## config.mk

```make
export PLATFORM = asap7
export DESIGN_NAME = a_buffer_tile_sequencer
export DESIGN_NICKNAME = d
export VERILOG_FILES = /design/src/rtl/a_buffer_tile_sequencer.sv
export SDC_FILE = /design/constraint.sdc
export NUM_CORES = 1
export LEC_CHECK = 0
export ABC_AREA = 0
export BUFFER_PORTS_ARGS = -buffer_cell BUFx2_ASAP7_75t_R
export CAP_MARGIN = 40
export CORE_MARGIN = 0.5
export CORE_UTILIZATION = 45
export CORNER = BC
export CTS_CLUSTER_DIAMETER = 10
export DETAILED_ROUTE_END_ITERATION = 16
export GPL_TIMING_DRIVEN = 0
export PLACE_DENSITY = 0.65
export SYNTH_ARGS = -nofsm -noshare
export SYNTH_HDL_FRONTEND = slang
export SYNTH_SLANG_ARGS = --single-unit
```

## constraint.sdc

```tcl
# times in ps, capacitances in fF
create_clock -name clk -period 625 [get_ports clk]
set_input_delay 0 -clock clk [delete_from_list [all_inputs] [get_ports clk]]
set_output_delay 0 -clock clk [all_outputs]
set_load 5 [all_outputs]
```

## src/rtl/a_buffer_tile_sequencer.sv

```systemverilog
// Activation-buffer tile sequencer: walks an A operand in ARRAY_N-row
// tiles, launching one buffer pass per tile and waiting for completion.
module a_buffer_tile_sequencer #(
  parameter int RAM_SIZE   = 1024,
  parameter int ADDR_WIDTH = $clog2(RAM_SIZE),
  parameter int ARRAY_N    = 8,
  parameter int CNT_WIDTH  = 16
) (
  input  logic                      clk,
  input  logic                      reset,
  input  logic                      start,
  input  logic                      abort,
  input  logic [CNT_WIDTH-1:0]      cfg_rows,
  input  logic [ADDR_WIDTH-1:0]     cfg_depth,
  input  logic [ADDR_WIDTH-1:0]     cfg_base,
  input  logic                      array_ready,
  input  logic                      tile_done,
  output logic                      on,
  output logic [ADDR_WIDTH-1:0]     base_addr,
  output logic [$clog2(ARRAY_N):0]  num_rows,
  output logic [CNT_WIDTH-1:0]      tile_idx,
  output logic                      busy,
  output logic                      done,
  output logic                      err
);

  localparam int NW = $clog2(ARRAY_N) + 1;

  localparam logic [1:0] IDLE  = 2'd0;
  localparam logic [1:0] ISSUE = 2'd1;
  localparam logic [1:0] WAIT  = 2'd2;
  localparam logic [1:0] FIN   = 2'd3;

  localparam logic [NW-1:0]        TILE_MAX = NW'(ARRAY_N);
  localparam logic [CNT_WIDTH-1:0] TILE_CNT = CNT_WIDTH'(ARRAY_N);
  localparam logic [ADDR_WIDTH:0]  RAM_LIM  = (ADDR_WIDTH+1)'(RAM_SIZE);

  logic [1:0]            state;
  logic [CNT_WIDTH-1:0]  rows_left;
  logic [CNT_WIDTH-1:0]  rows_next;
  logic [ADDR_WIDTH-1:0] depth;
  logic [ADDR_WIDTH:0]   end_addr;
  logic                  ovf;

  function automatic logic [NW-1:0] tile_rows(
    input logic [CNT_WIDTH-1:0] r
  );
    return (r >= TILE_CNT) ? TILE_MAX : r[NW-1:0];
  endfunction

  // One extra bit so a tile ending past the RAM is seen, not wrapped
  assign end_addr  = {1'b0, base_addr} + {1'b0, depth};
  assign ovf       = end_addr > RAM_LIM;
  assign rows_next = rows_left - CNT_WIDTH'(num_rows);

  assign on   = (state == ISSUE) && !abort && !ovf && array_ready;
  assign done = (state == FIN) && !abort;
  assign busy = (state != IDLE);

  always_ff @(posedge clk or negedge reset) begin
    if (!reset) begin
      state     <= IDLE;
      rows_left <= '0;
      depth     <= '0;
      base_addr <= '0;
      num_rows  <= '0;
      tile_idx  <= '0;
      err       <= 1'b0;
    end else begin
      unique case (state)
        IDLE: begin
          if (start) begin
            rows_left <= cfg_rows;
            depth     <= cfg_depth;
            base_addr <= cfg_base;
            tile_idx  <= '0;
            num_rows  <= tile_rows(cfg_rows);
            if (cfg_rows == '0 || cfg_depth == '0) begin
              err   <= 1'b1;
              state <= FIN;
            end else begin
              err   <= 1'b0;
              state <= ISSUE;
            end
          end
        end
        ISSUE: begin
          if (abort) begin
            state <= IDLE;
          end else if (ovf) begin
            err   <= 1'b1;
            state <= FIN;
          end else if (array_ready) begin
            state <= WAIT;
          end
        end
        WAIT: begin
          if (abort) begin
            state <= IDLE;
          end else if (tile_done) begin
            rows_left <= rows_next;
            base_addr <= base_addr + depth;
            tile_idx  <= tile_idx + CNT_WIDTH'(1);
            num_rows  <= tile_rows(rows_next);
            state     <= (rows_next == '0) ? FIN : ISSUE;
          end
        end
        FIN: begin
          state <= IDLE;
        end
      endcase
    end
  end

endmodule

```

== Word-level counts from Yosys, hierarchy flattened ==
Index checks and enable logic that the tools add are counted.

* Reductions and logical operators: 18
* $add $sub $neg: 4
* Muxes and demuxes: 32
* Equality and inequality tests: 10
* Order comparisons: 3

{| class="wikitable"
|+ Operator list
! kind !! count
|-
| $mux 16 || 6
|-
| $pmux 16 s2 || 2
|-
| $ge 16x4->1 const B || 2
|-
| $logic_not 16->1 || 2
|-
| $mux 10 || 3
|-
| $mux 4 || 5
|-
| $pmux 10 s2 || 1
|-
| $add 16x1->16 const B || 1
|-
| $mux 2 || 8
|-
| $sub 16x4->16 || 1
|-
| $add 10x10->11 || 1
|-
| $gt 11x11->1 const B || 1
|-
| $add 10x10->10 || 1
|-
| $logic_not 10->1 || 1
|-
| $ne 2x2->1 const B || 5
|-
| $pmux 2 s4 || 1
|-
| $pmux 4 s2 || 1
|-
| $reduce_and 4->1 || 2
|-
| $reduce_bool 2->1 || 3
|-
| $eq 2x2->1 const B || 2
|-
| $logic_and 1x1->1 || 4
|-
| $mux 1 || 4
|-
| $ne 4x4->1 const B || 1
|-
| $ne 3x3->1 const B || 1
|-
| other kinds (7) || 8
|}

* Output and inout bits: 34
* Input bits: 42
* Register bits after elaboration: 59
* Logic and storage cells: 74

== Logic depth before layout (Yosys ltp) ==
Gate-level depths: netlist of run 1.

* Depth after elaboration: 6
* Mapped depth: 13
* Depth with buffers taken out: 12

== Least setup slack after synthesis of run 1 ==
OpenSTA, ideal clock, no wires.

* Kind: register -> register
* Start: register num_rows[0]
* End: register num_rows[0]
* Data required time: 610.1 ps
* Setup time: 14.9 ps
* Cell stages (with the launch flop): 14
* Path buffers: 1
* Arrival time: 345.5 ps
* Path slack: 264.6 ps
* Clock period less this slack: 360.4 ps
* Cells stage by stage: DFFASRHQNx1 INVx1 NAND2x1 INVx1 FAx1 NAND2x1 AO221x1 AND4x1 BUFx2 AND5x1 XOR2x2 AND5x1 AO32x1 AO22x1

* Word-level cells in the longest chain between the ends: 6

{| class="wikitable"
|+ RTL lines
! item !! line !! source
|-
| start, declared || 20 || <nowiki>output logic [$clog2(ARRAY_N):0] num_rows,</nowiki>
|-
| start signal, assigned || 77 || <nowiki>num_rows <= tile_rows(cfg_rows);</nowiki>
|-
| start signal, assigned || 104 || <nowiki>num_rows <= tile_rows(rows_next);</nowiki>
|-
| $sub 16x4->16 (*) || 54 || <nowiki>assign rows_next = rows_left - CNT_WIDTH'(num_rows);</nowiki>
|-
| $ge 16x4->1 || 48 || <nowiki>return (r >= TILE_CNT) ? TILE_MAX : r[NW-1:0];</nowiki>
|-
| $mux 4 (*) || 48 ||
|-
| $mux 4 (*) || 100 || <nowiki>end else if (tile_done) begin</nowiki>
|-
| $mux 4 (*) || 98 || <nowiki>if (abort) begin</nowiki>
|-
| $pmux 4 s2 (*) || 70 || <nowiki>unique case (state)</nowiki>
|}

Every way passes the cells marked *; elsewhere a longest branch is shown, timed or not. The select of a mux whose other input is x is not followed.
A chain may end at the register's enable or synchronous reset.

== Final worst setup path of run 1 ==
Ends and elaborated chain as after synthesis.

==> metrics.cfg, run 1 <==
[run_status]
status = finished clean

[timing]
timing.final.hold_violations = 0
whs_ps = 1.48
max_freq_mhz = 2710
tightest_slew_ps = 88.1
fin_worst_skew_ps = 3.10
final_max_slew_viol_count = 0
fin_crit_sh_pct = 59.1
setup_viol = 0
period_minus_slack_ps = 370
rsz0062_at_grt = no
tns_ps = 0
slew-limit-headroom_pct = 72.5

[critical_path]
crit_path_max_fanout = 8
crit_cells = 13
critPathLaunchType = register
arrival_ps = 404
worstSetupPathType = register to register
path_buf_inv = 3
crit_path_end = num_rows[0]
reg2regPathDepth = 13
cp_cell_sequence = INVx1 > NAND2x1 > INVx1 > FAx1 > NAND2x1 > AO221x1 > AND4x1 > BUFx2 > AND5x1 > XOR2x2 > AND5x1 > AO32x1 > AO22x1
worstPathRequired_ps = 659
cp_slowest_cell = DFFASRHQNx1
crit_family = simple AND/OR/NAND/NOR gates
r2r_slack_ps = 255
slowest_delay_ps = 52
crit_path_start = num_rows[0]
rr_startpoint = num_rows[0]
end_kind = register
worstReg2RegEnd = num_rows[0]

[global_routing]
overflow = 0
grt_pass1_vias = 5184
grt_usage_pct = 11.7
grt_max_degree = 34
grt_pass1_wl_um = 2400

[floorplan]
initial_core_util_pct = 45.7
core_um2 = 135
pin_count = 76
die_x_um = 12.7
chipHeight_um = 12.7
rows = 43
dieArea_um2 = 162

[pwr]
p_seq_share_pct = 23.2
peakVddDrop_mv = 3.75
p_clk_share_pct = 11.5
power.switching_mw = 0.490
p_int_mw = 0.650
swShare_pct = 43.0
p_leak_nw = 42.4
p_comb_share_pct = 65.3
power_density_nw_per_um2 = 14100

[layout]
drive_above_1_share_pct = 46.5
multi_input_area_um2 = 35.0
fin_util_pct = 59.9
nets = 733
diodes = 0
regArea_um2 = 22.4
area_delta_synth_final_pct = 31.1
fillers = 811

[routing]
first_pass_iters = 4
drtAntennaViolNets = 0
routed_wl_um = 1500
wl_m2_um = 574
avgViaCountPerCell = 6.87
wl_per_cell_um = 1.92
wl_m4_um = 128
num_vias = 5356
drc = 0
wl_m3_um = 748
top_layer = M5
initialDrtViolationCount = 146

[logic_synthesis]
synthDominantCellAreaShare_pct = 36.2
ys_top_cells_by_area = DFFASRHQNx1 36%, AO21x1 6.6%, XNOR2x2 5.2%, BUFx2 3.5%, INVx1 3.5%
synthCells = 456
yosysTopAreaCell = DFFASRHQNx1
syn_area_um2 = 61.8
ys_ff_latch = 59
yosys_warnings = 1
yosysSeqAreaShare_pct = 36.2
synthFlopType = DFFASRHQNx1
synth_area_per_cell_um2 = 0.136
synth_cell_type_count = 42
synthArstFlopShare_pct = 100

[clock_tree]
clkTransAtPathRegs_ps = 16
cts.sinks = 59
cts_root_buf = BUFx4
clockBufferDepth = 2
cts_tree = built
cts_buffers = 9
clk_latency_ps = 47
h-tree-depth = 3

[min_path]
hold_class = input pin to register
holdPathStages = 4

[flow_run]
maxCapViolations = 0

[place]
portBuffers = 75
hpwl_um = 1080
gp_congestion = 0.550

-- worst min-delay path by stage --
stage | startpoint | slack, ps | to
after floorplan | reset | -17 | base_addr[0]
after global placement | cfg_rows[12] | 16 | rows_left[12]
after detailed placement | cfg_rows[12] | 16 | rows_left[12]
after CTS | cfg_rows[14] | 0.1 | rows_left[14]
after global routing | cfg_rows[10] | 0.2 | rows_left[10]
final | cfg_base[6] | 1 | base_addr[6]
-- sequential cells by signal, indices dropped and copies added, names as in the netlist --
name	flops
num_rows	4
base_addr	10
rows_left	16
depth	10
tile_idx	16
err	1
state	2
-- per-layer routing --
metal	global-route usage (%)	vias up
M3	23.7	323
M7	0	-
M5	3.73	0
M1	-	2016
M6	0	0
M4	2.04	57
M2	27.4	2960
-- power groups by stage --
stage | clock, mW | sequential, mW | combinational [mW]
after detailed placement | 0 | 0.267 | 0.715
after global routing | 0.137 | 0.269 | 0.773
after floorplan | 0 | 0.259 | 0.624
after CTS | 0.132 | 0.265 | 0.742
final | 0.131 | 0.265 | 0.744
after global placement | 0 | 0.267 | 0.711
-- timing repair --
| item | in CTS | in global routing |
|---|---|---|
| resized for setup | 0 | 0 |
| endpoints found under the hold margin | 69 | 1 |
| setup buffers | 0 | 0 |
| hold buffers | 87 | 1 |
-- cells in the mapped netlist, drive strengths merged (10+ instances only) --
cell and n:
OAI21 13, NOR2 19, INV 51, AO21 47
NAND2 22, OA21 16, OR4 12, AND3 22
BUF 30, AO32 12, XNOR2 21, AND2 22
DFFASRHQN 59, OR3 11, OA211 15, AOI21 10
OR2 11
-- layout make-up --
| cell class | instances | area share, % |
|---|---|---|
| Multi-Input combinational cell | 315 | 43.2 |
| Sequential cell | 59 | 27.6 |
| Timing Repair Buffer | 164 | 15.0 |
| Tie cell | 59 | 3.18 |
| Tap cell | 86 | 3.09 |
| Inverter | 51 | 2.77 |
| Buffer | 30 | 2.70 |
| Clock buffer | 16 | 2.46 |
-- stage by stage --
stage	power [mW]	instance area [um^2]	setup WS (ps)	cells
floorplan	0.883	64.4	265	514
detailed placement	0.983	72.7	260	676
finish	1.14	81.1	255	780
global placement	0.978	72.4	262	675
global route	1.18	81.1	245	780
CTS	1.14	81.0	259	779
-- placed cells by master, fill, tap and decap left out, types with 2 or more instances in the layout --
cell type / count
OA211x2: 15
AO22x1: 4
AO221x1: 2
XNOR2x2: 20
OR2x2: 11
AO31x2: 2
AO211x2: 2
AND2x2: 22
AO21x1: 47
MAJx2: 3
OR5x1: 2
AND4x1: 8
AOI22x1: 7
BUFx4: 9
OA21x2: 16
OR3x4: 3
NOR2x1: 19
AND3x1: 22
AO32x1: 12
INVx1: 50
FAx1: 2
BUFx8: 4
OR4x1: 11
OA222x2: 2
OR3x1: 7
OA31x2: 2
XOR2x2: 8
NAND2x1: 22
TIEHIx1: 59
OA22x2: 3
DFFASRHQNx1: 59
OAI22x1: 6
AND5x1: 5
BUFx2: 195
OAI21x1: 13
AOI21x1: 10
-- cell families after synthesis --
family | after synthesis | synth area share, %
adder cells (fa/ha/maj) | 5 | 1.30
other | 1 | 0.0707
AND/OR/NAND/NOR | 135 | 20.3
buffers and inverters | 81 | 7.17
XOR/XNOR | 29 | 7.54
AO/OA/AOI/OAI | 146 | 27.5
flip-flops | 59 | 36.2
-- worst register-to-register path, stage delays in order (launching register included) --
cell         delay (ps)
DFFASRHQNx1          52
INVx1                20
NAND2x1              11
INVx1                13
FAx1                 26
NAND2x1              14
AO221x1              31
AND4x1               24
BUFx2                22
AND5x1               42
XOR2x2               32
AND5x1               34
AO32x1               20
AO22x1               17
Power figures use the tool's default switching activity.
==> inputs of run 2 (changes only) <==
Clock period 625 ps to 344 ps, I/O delays scaled along.
==> run 2 against run 1 <==
Compared with the run above: first-iteration DRC count is 9.6% lower; cell count is 0.64% higher; total power up 84%; critical path depth decreased by 3; via count increased by 3.2%; die area stayed put; clock skew shrank 0.47 ps; sequential power up 83%; critical path type is now register to output pin; clock-buffer cell count stayed put; hold slack better by 0.94 ps; setup slack worse by 240 ps; critical endpoint is now on; global-route usage about the same.
==> metrics.cfg, run 2 (synthesized netlist as in run 1, its figures left out) <==
[routing]
num_vias = 5530
first_pass_iters = 3
wl_per_cell_um = 1.94
drc = 0
drtAntennaViolNets = 0
initialDrtViolationCount = 132
avgViaCountPerCell = 7.04
routed_wl_um = 1520

[floorplan]
dieArea_um2 = 162
rows = 43
chipHeight_um = 12.7
initial_core_util_pct = 45.7
pin_count = 76
die_x_um = 12.7
core_um2 = 135

[critical_path]
crit_cells = 10
r2r_slack_ps = 17
worstSetupPathType = register to output pin
worstPathRequired_ps = 344
crit_path_start = base_addr[0]
cp_slowest_cell = DFFASRHQNx1
reg2regPathDepth = 13
cp_cell_sequence = NOR2x1 > FAx1 > MAJx2 > MAJx2 > OA22x2 > XNOR2x2 > OR4x1 > OA31x2 > NOR2x1 > BUFx2
path_buf_inv = 1
crit_family = adder cells
slowest_delay_ps = 57
rr_startpoint = num_rows[0]
critPathLaunchType = register
end_kind = output pin
arrival_ps = 329
crit_path_max_fanout = 5
worstReg2RegEnd = num_rows[0]

[pwr]
peakVddDrop_mv = 7.06
p_leak_nw = 43.3
finalPower_mw = 2.09
power_density_nw_per_um2 = 25500

[global_routing]
grt_pass1_wl_um = 2400
grt_max_degree = 40
grt_usage_pct = 11.6
overflow = 0
grt_pass1_vias = 5060

[layout]
area_delta_synth_final_pct = 33.0
fillers = 784
diodes = 0
final_common_cell = BUFx2
layout_common_cells = 195 x BUFx2, 59 x DFFASRHQNx1, 59 x TIEHIx1
top_regs = rows_left: 16 flops, tile_idx: 16 flops
nets = 738
drive_above_1_share_pct = 47.9

[timing]
max_freq_mhz = 3040
rsz0062_at_grt = no
setup_slack_ps = 14.6
fin_worst_skew_ps = 2.63
timing.final.hold_violations = 0
final_max_slew_viol_count = 0
period_minus_slack_ps = 329
tightest_slew_ps = 74.2
fin_crit_sh_pct = 95.7
slew-limit-headroom_pct = 76.8
setup_viol = 0

[clock_tree]
clkTransAtPathRegs_ps = 15
clk_latency_ps = 46
clockBufferDepth = 2
cts.sinks = 59
cts_root_buf = BUFx4
cts_tree = built
h-tree-depth = 3
cts_buffers = 9

[min_path]
hp-start = cfg_rows[10]
hold_class = input pin to register
holdPathStages = 6
min_to = rows_left[10]

[run_status]
status = finished clean

[place]
portBuffers = 75
hpwl_um = 1090
place_ws_ps = -5.88
gp_congestion = 0.551

[flow_run]
maxCapViolations = 0

-- run 2: final cells by class --
| cell class | instances | area (um^2) | share of cell area [%] |
|---|---|---|---|
| Buffer | 30 | 2.26 | 2.75 |
| Multi-Input combinational cell | 315 | 35.6 | 43.3 |
| Tap cell | 86 | 2.51 | 3.05 |
| Tie cell | 59 | 2.58 | 3.14 |
| Inverter | 51 | 2.27 | 2.77 |
| Timing Repair Buffer | 169 | 12.6 | 15.4 |
| Clock buffer | 16 | 2.00 | 2.43 |
| Sequential cell | 59 | 22.4 | 27.2 |
-- run 2: worst max path at each step --
stage	endpoint	slack (ps)
after CTS	rows_left[15]	2
after floorplan	num_rows[0]	2
after global placement	num_rows[0]	-5
after global routing	on	5
after detailed placement	num_rows[0]	-6
final	on	15
-- run 2: report_power, final --
part	switching (mW)	internal, mW
registers	0.118	0.368
clock network	0.0987	0.141
logic	0.689	0.679
-- run 2: through the flow --
stage	util (%)	hold WS (ps)	cells	TNS, ps	cell area [um^2]
after detailed placement	53.8	11.0	676	-11.4	72.9
after CTS	60.1	0.341	781	0	81.4
final	60.7	2.42	785	0	82.2
after floorplan	-	-16.9	514	0	64.6
after global placement	53.6	15.9	675	-8.18	72.6
after global routing	60.7	0.390	785	0	82.2
-- run 2: timing repair --
action,4_1_cts,5_1_grt
endpoints found under the setup margin,4,6
hold endpoints to repair,87,1
resized for setup,0,7
hold buffers,88,1
pin swaps,0,4
setup buffers,1,3
-- run 2: layer usage --
metal  up-vias  GRT usage, %  wire length, um
M5           0          3.75               47
M7           -             0                0
M6           0             0                0
M4          69          2.07              130
M1        2026             -                -
M3         371          23.8              770
M2        3064          27.3              573
-- run 2: worst reg2reg max path, stage by stage, from the launching register on --
cell	delay (ps)
DFFASRHQNx1	46
INVx2	11
NAND2x1	10
INVx2	10
FAx1	23
NAND2x1	17
AO221x2	30
AND4x1	26
BUFx6f	16
AND5x2	30
XOR2x2	30
AND5x2	30
AO32x1	19
AO22x1	17
==> inputs of run 3 (changes only) <==
Settings changed: REMOVE_ABC_BUFFERS set to 1.
==> run 3 against run 2 <==
Compared with the run above: clock-buffer cell count shrank 2; largest cell class unchanged; via count shrank 5.3%; core utilization shrank 1.8 points; critical endpoint is now tile_idx[15].
==> metrics.cfg, run 3 (synthesized netlist as in run 1, its figures left out) <==
[run_status]
status = finished clean

[layout]
final_common_cell = BUFx2
area_delta_synth_final_pct = 29.0
drive_above_1_share_pct = 45.2
diodes = 0
layout_common_cells = 167 x BUFx2, 59 x DFFASRHQNx1, 59 x TIEHIx1
regArea_um2 = 22.4
instances_no_fill = 757
top_regs = rows_left: 16 flops, tile_idx: 16 flops
fillers = 734
nets = 711
final_area_um2 = 79.8
multi_input_area_um2 = 35.0

[routing]
routed_wl_um = 1420
initialDrtViolationCount = 165
num_vias = 5239
wl_m4_um = 107
drc = 0
wl_m3_um = 740
avgViaCountPerCell = 6.92
wl_per_cell_um = 1.88
drtAntennaViolNets = 0
first_pass_iters = 4
wl_m2_um = 511

[pwr]
p_comb_share_pct = 62.4
p_leak_nw = 42.1
p_int_mw = 1.14
power.switching_mw = 0.874
p_seq_share_pct = 27.0
peakVddDrop_mv = 7.84
p_clk_share_pct = 10.6
power_density_nw_per_um2 = 25200
swShare_pct = 43.4

[clock_tree]
cts.sinks = 59
clk_latency_ps = 46
h-tree-depth = 3
clkTransAtPathRegs_ps = 16
cts_buffers = 9
cts_tree = built
cts_root_buf = BUFx4
clockBufferDepth = 2

[floorplan]
chipHeight_um = 12.7
core_um2 = 135
pin_count = 76
die_x_um = 12.7
rows = 43
initial_core_util_pct = 45.7
dieArea_um2 = 162

[place]
portBuffers = 75
place_area_um2 = 70.9
placedCellCount = 648
gp_congestion = 0.548
hpwl_um = 961

[critical_path]
critPathLaunchType = register
worstSetupPathType = register to register
end_kind = register
cp_slowest_cell = DFFASRHQNx1
arrival_ps = 366
path_common_cell = OR5x1
slowest_delay_ps = 82
crit_path_max_fanout = 16
cp_cell_sequence = INVx1 > OR5x1 > OR5x1 > OR4x2 > OR3x2 > XNOR2x1 > AND2x2
worstPathRequired_ps = 376

[global_routing]
grt_pass1_wl_um = 2300
grt_pass1_vias = 5048
overflow = 0
grt_max_degree = 40
grt_usage_pct = 11.1

[min_path]
hold_class = input pin to register

[timing]
max_freq_mhz = 2990
tightest_slew_ps = 118
tns_ps = 0
fin_crit_sh_pct = 97.2
timing.final.hold_violations = 0
final_max_slew_viol_count = 0
period_minus_slack_ps = 334
setup_viol = 0
rsz0062_at_grt = no
slew-limit-headroom_pct = 63.2
fin_worst_skew_ps = 3.08

[flow_run]
maxCapViolations = 0

-- run 3: worst paths after layout --
| check | startpoint | endpoint | slack (ps) | cells after the start |
|---|---|---|---|---|
| setup / recovery | state[0] | tile_idx[15] | 10 | 7 |
| hold / removal | cfg_rows[10] | rows_left[10] | 2 | 6 |
| setup reg to reg | state[0] | tile_idx[15] | 10 | 7 |
| hold reg to reg | rows_left[10] | rows_left[10] | 42 | 1 |
| max in group asynchronous | reset | num_rows[0] | 309 | 6 |
| min in group asynchronous | reset | base_addr[3] | 8 | 5 |
-- run 3: what timing repair did --
action / in CTS / in global routing
hold buffers: 89 / 1
pin swaps: 2 / 1
endpoints found under the setup margin: 7 / 6
gates cloned: 0 / 0
setup buffers: 3 / 0
endpoints found under the hold margin: 66 / 1
resized for setup: 2 / 1
-- run 3: layer usage --
metal	track usage [%]	vias up	part of all wire, %
M1	-	1970	-
M6	0	0	0
M4	1.94	73	7.5
M2	23.8	2877	36
M5	4.60	2	4.5
M7	0	-	0
M3	23.5	317	52
-- run 3: area by class of cell --
cell class                 count  share of cell area, %
clock inverter                 1                 0.0914
inverter                      51                   2.83
clock buffer                  14                   2.07
sequential                    59                   28.0
timing repair buffer         172                   16.7
tie                           59                   3.23
tap                           86                   3.14
multi-input combinational    315                   43.9
-- run 3: power groups by stage --
stage	combinational [mW]	sequential (mW)	clock, mW
2_1_floorplan	1.03	0.525	0
3_3_place_gp	1.18	0.547	0
3_5_place_dp	1.20	0.547	0
4_1_cts	1.25	0.542	0.215
5_1_grt	1.30	0.555	0.223
6_report	1.26	0.543	0.213
-- run 3: critical path, delay by kind of cell (launching register included) --
| kind | cells | cell delay [ps] |
|---|---|---|
| xor gates and xnor gates | 1 | 10 |
| buffers and inverters | 1 | 39 |
| DFF | 1 | 82 |
| and+or+nand+nor | 5 | 186 |
-- run 3: stage by stage --
step / hold slack, ps / power, mW / util [%] / setup WS, ps
after global routing: 0.531 / 2.08 / 58.9 / 0.564
after CTS: 0.259 / 2.01 / 58.7 / 8.81
after global placement: 15.9 / 1.72 / 51.8 / -20.5
final: 2.44 / 2.01 / 58.9 / 9.78
after floorplan: -16.9 / 1.56 / - / -14.3
after detailed placement: 13.7 / 1.74 / 52.4 / -21.2
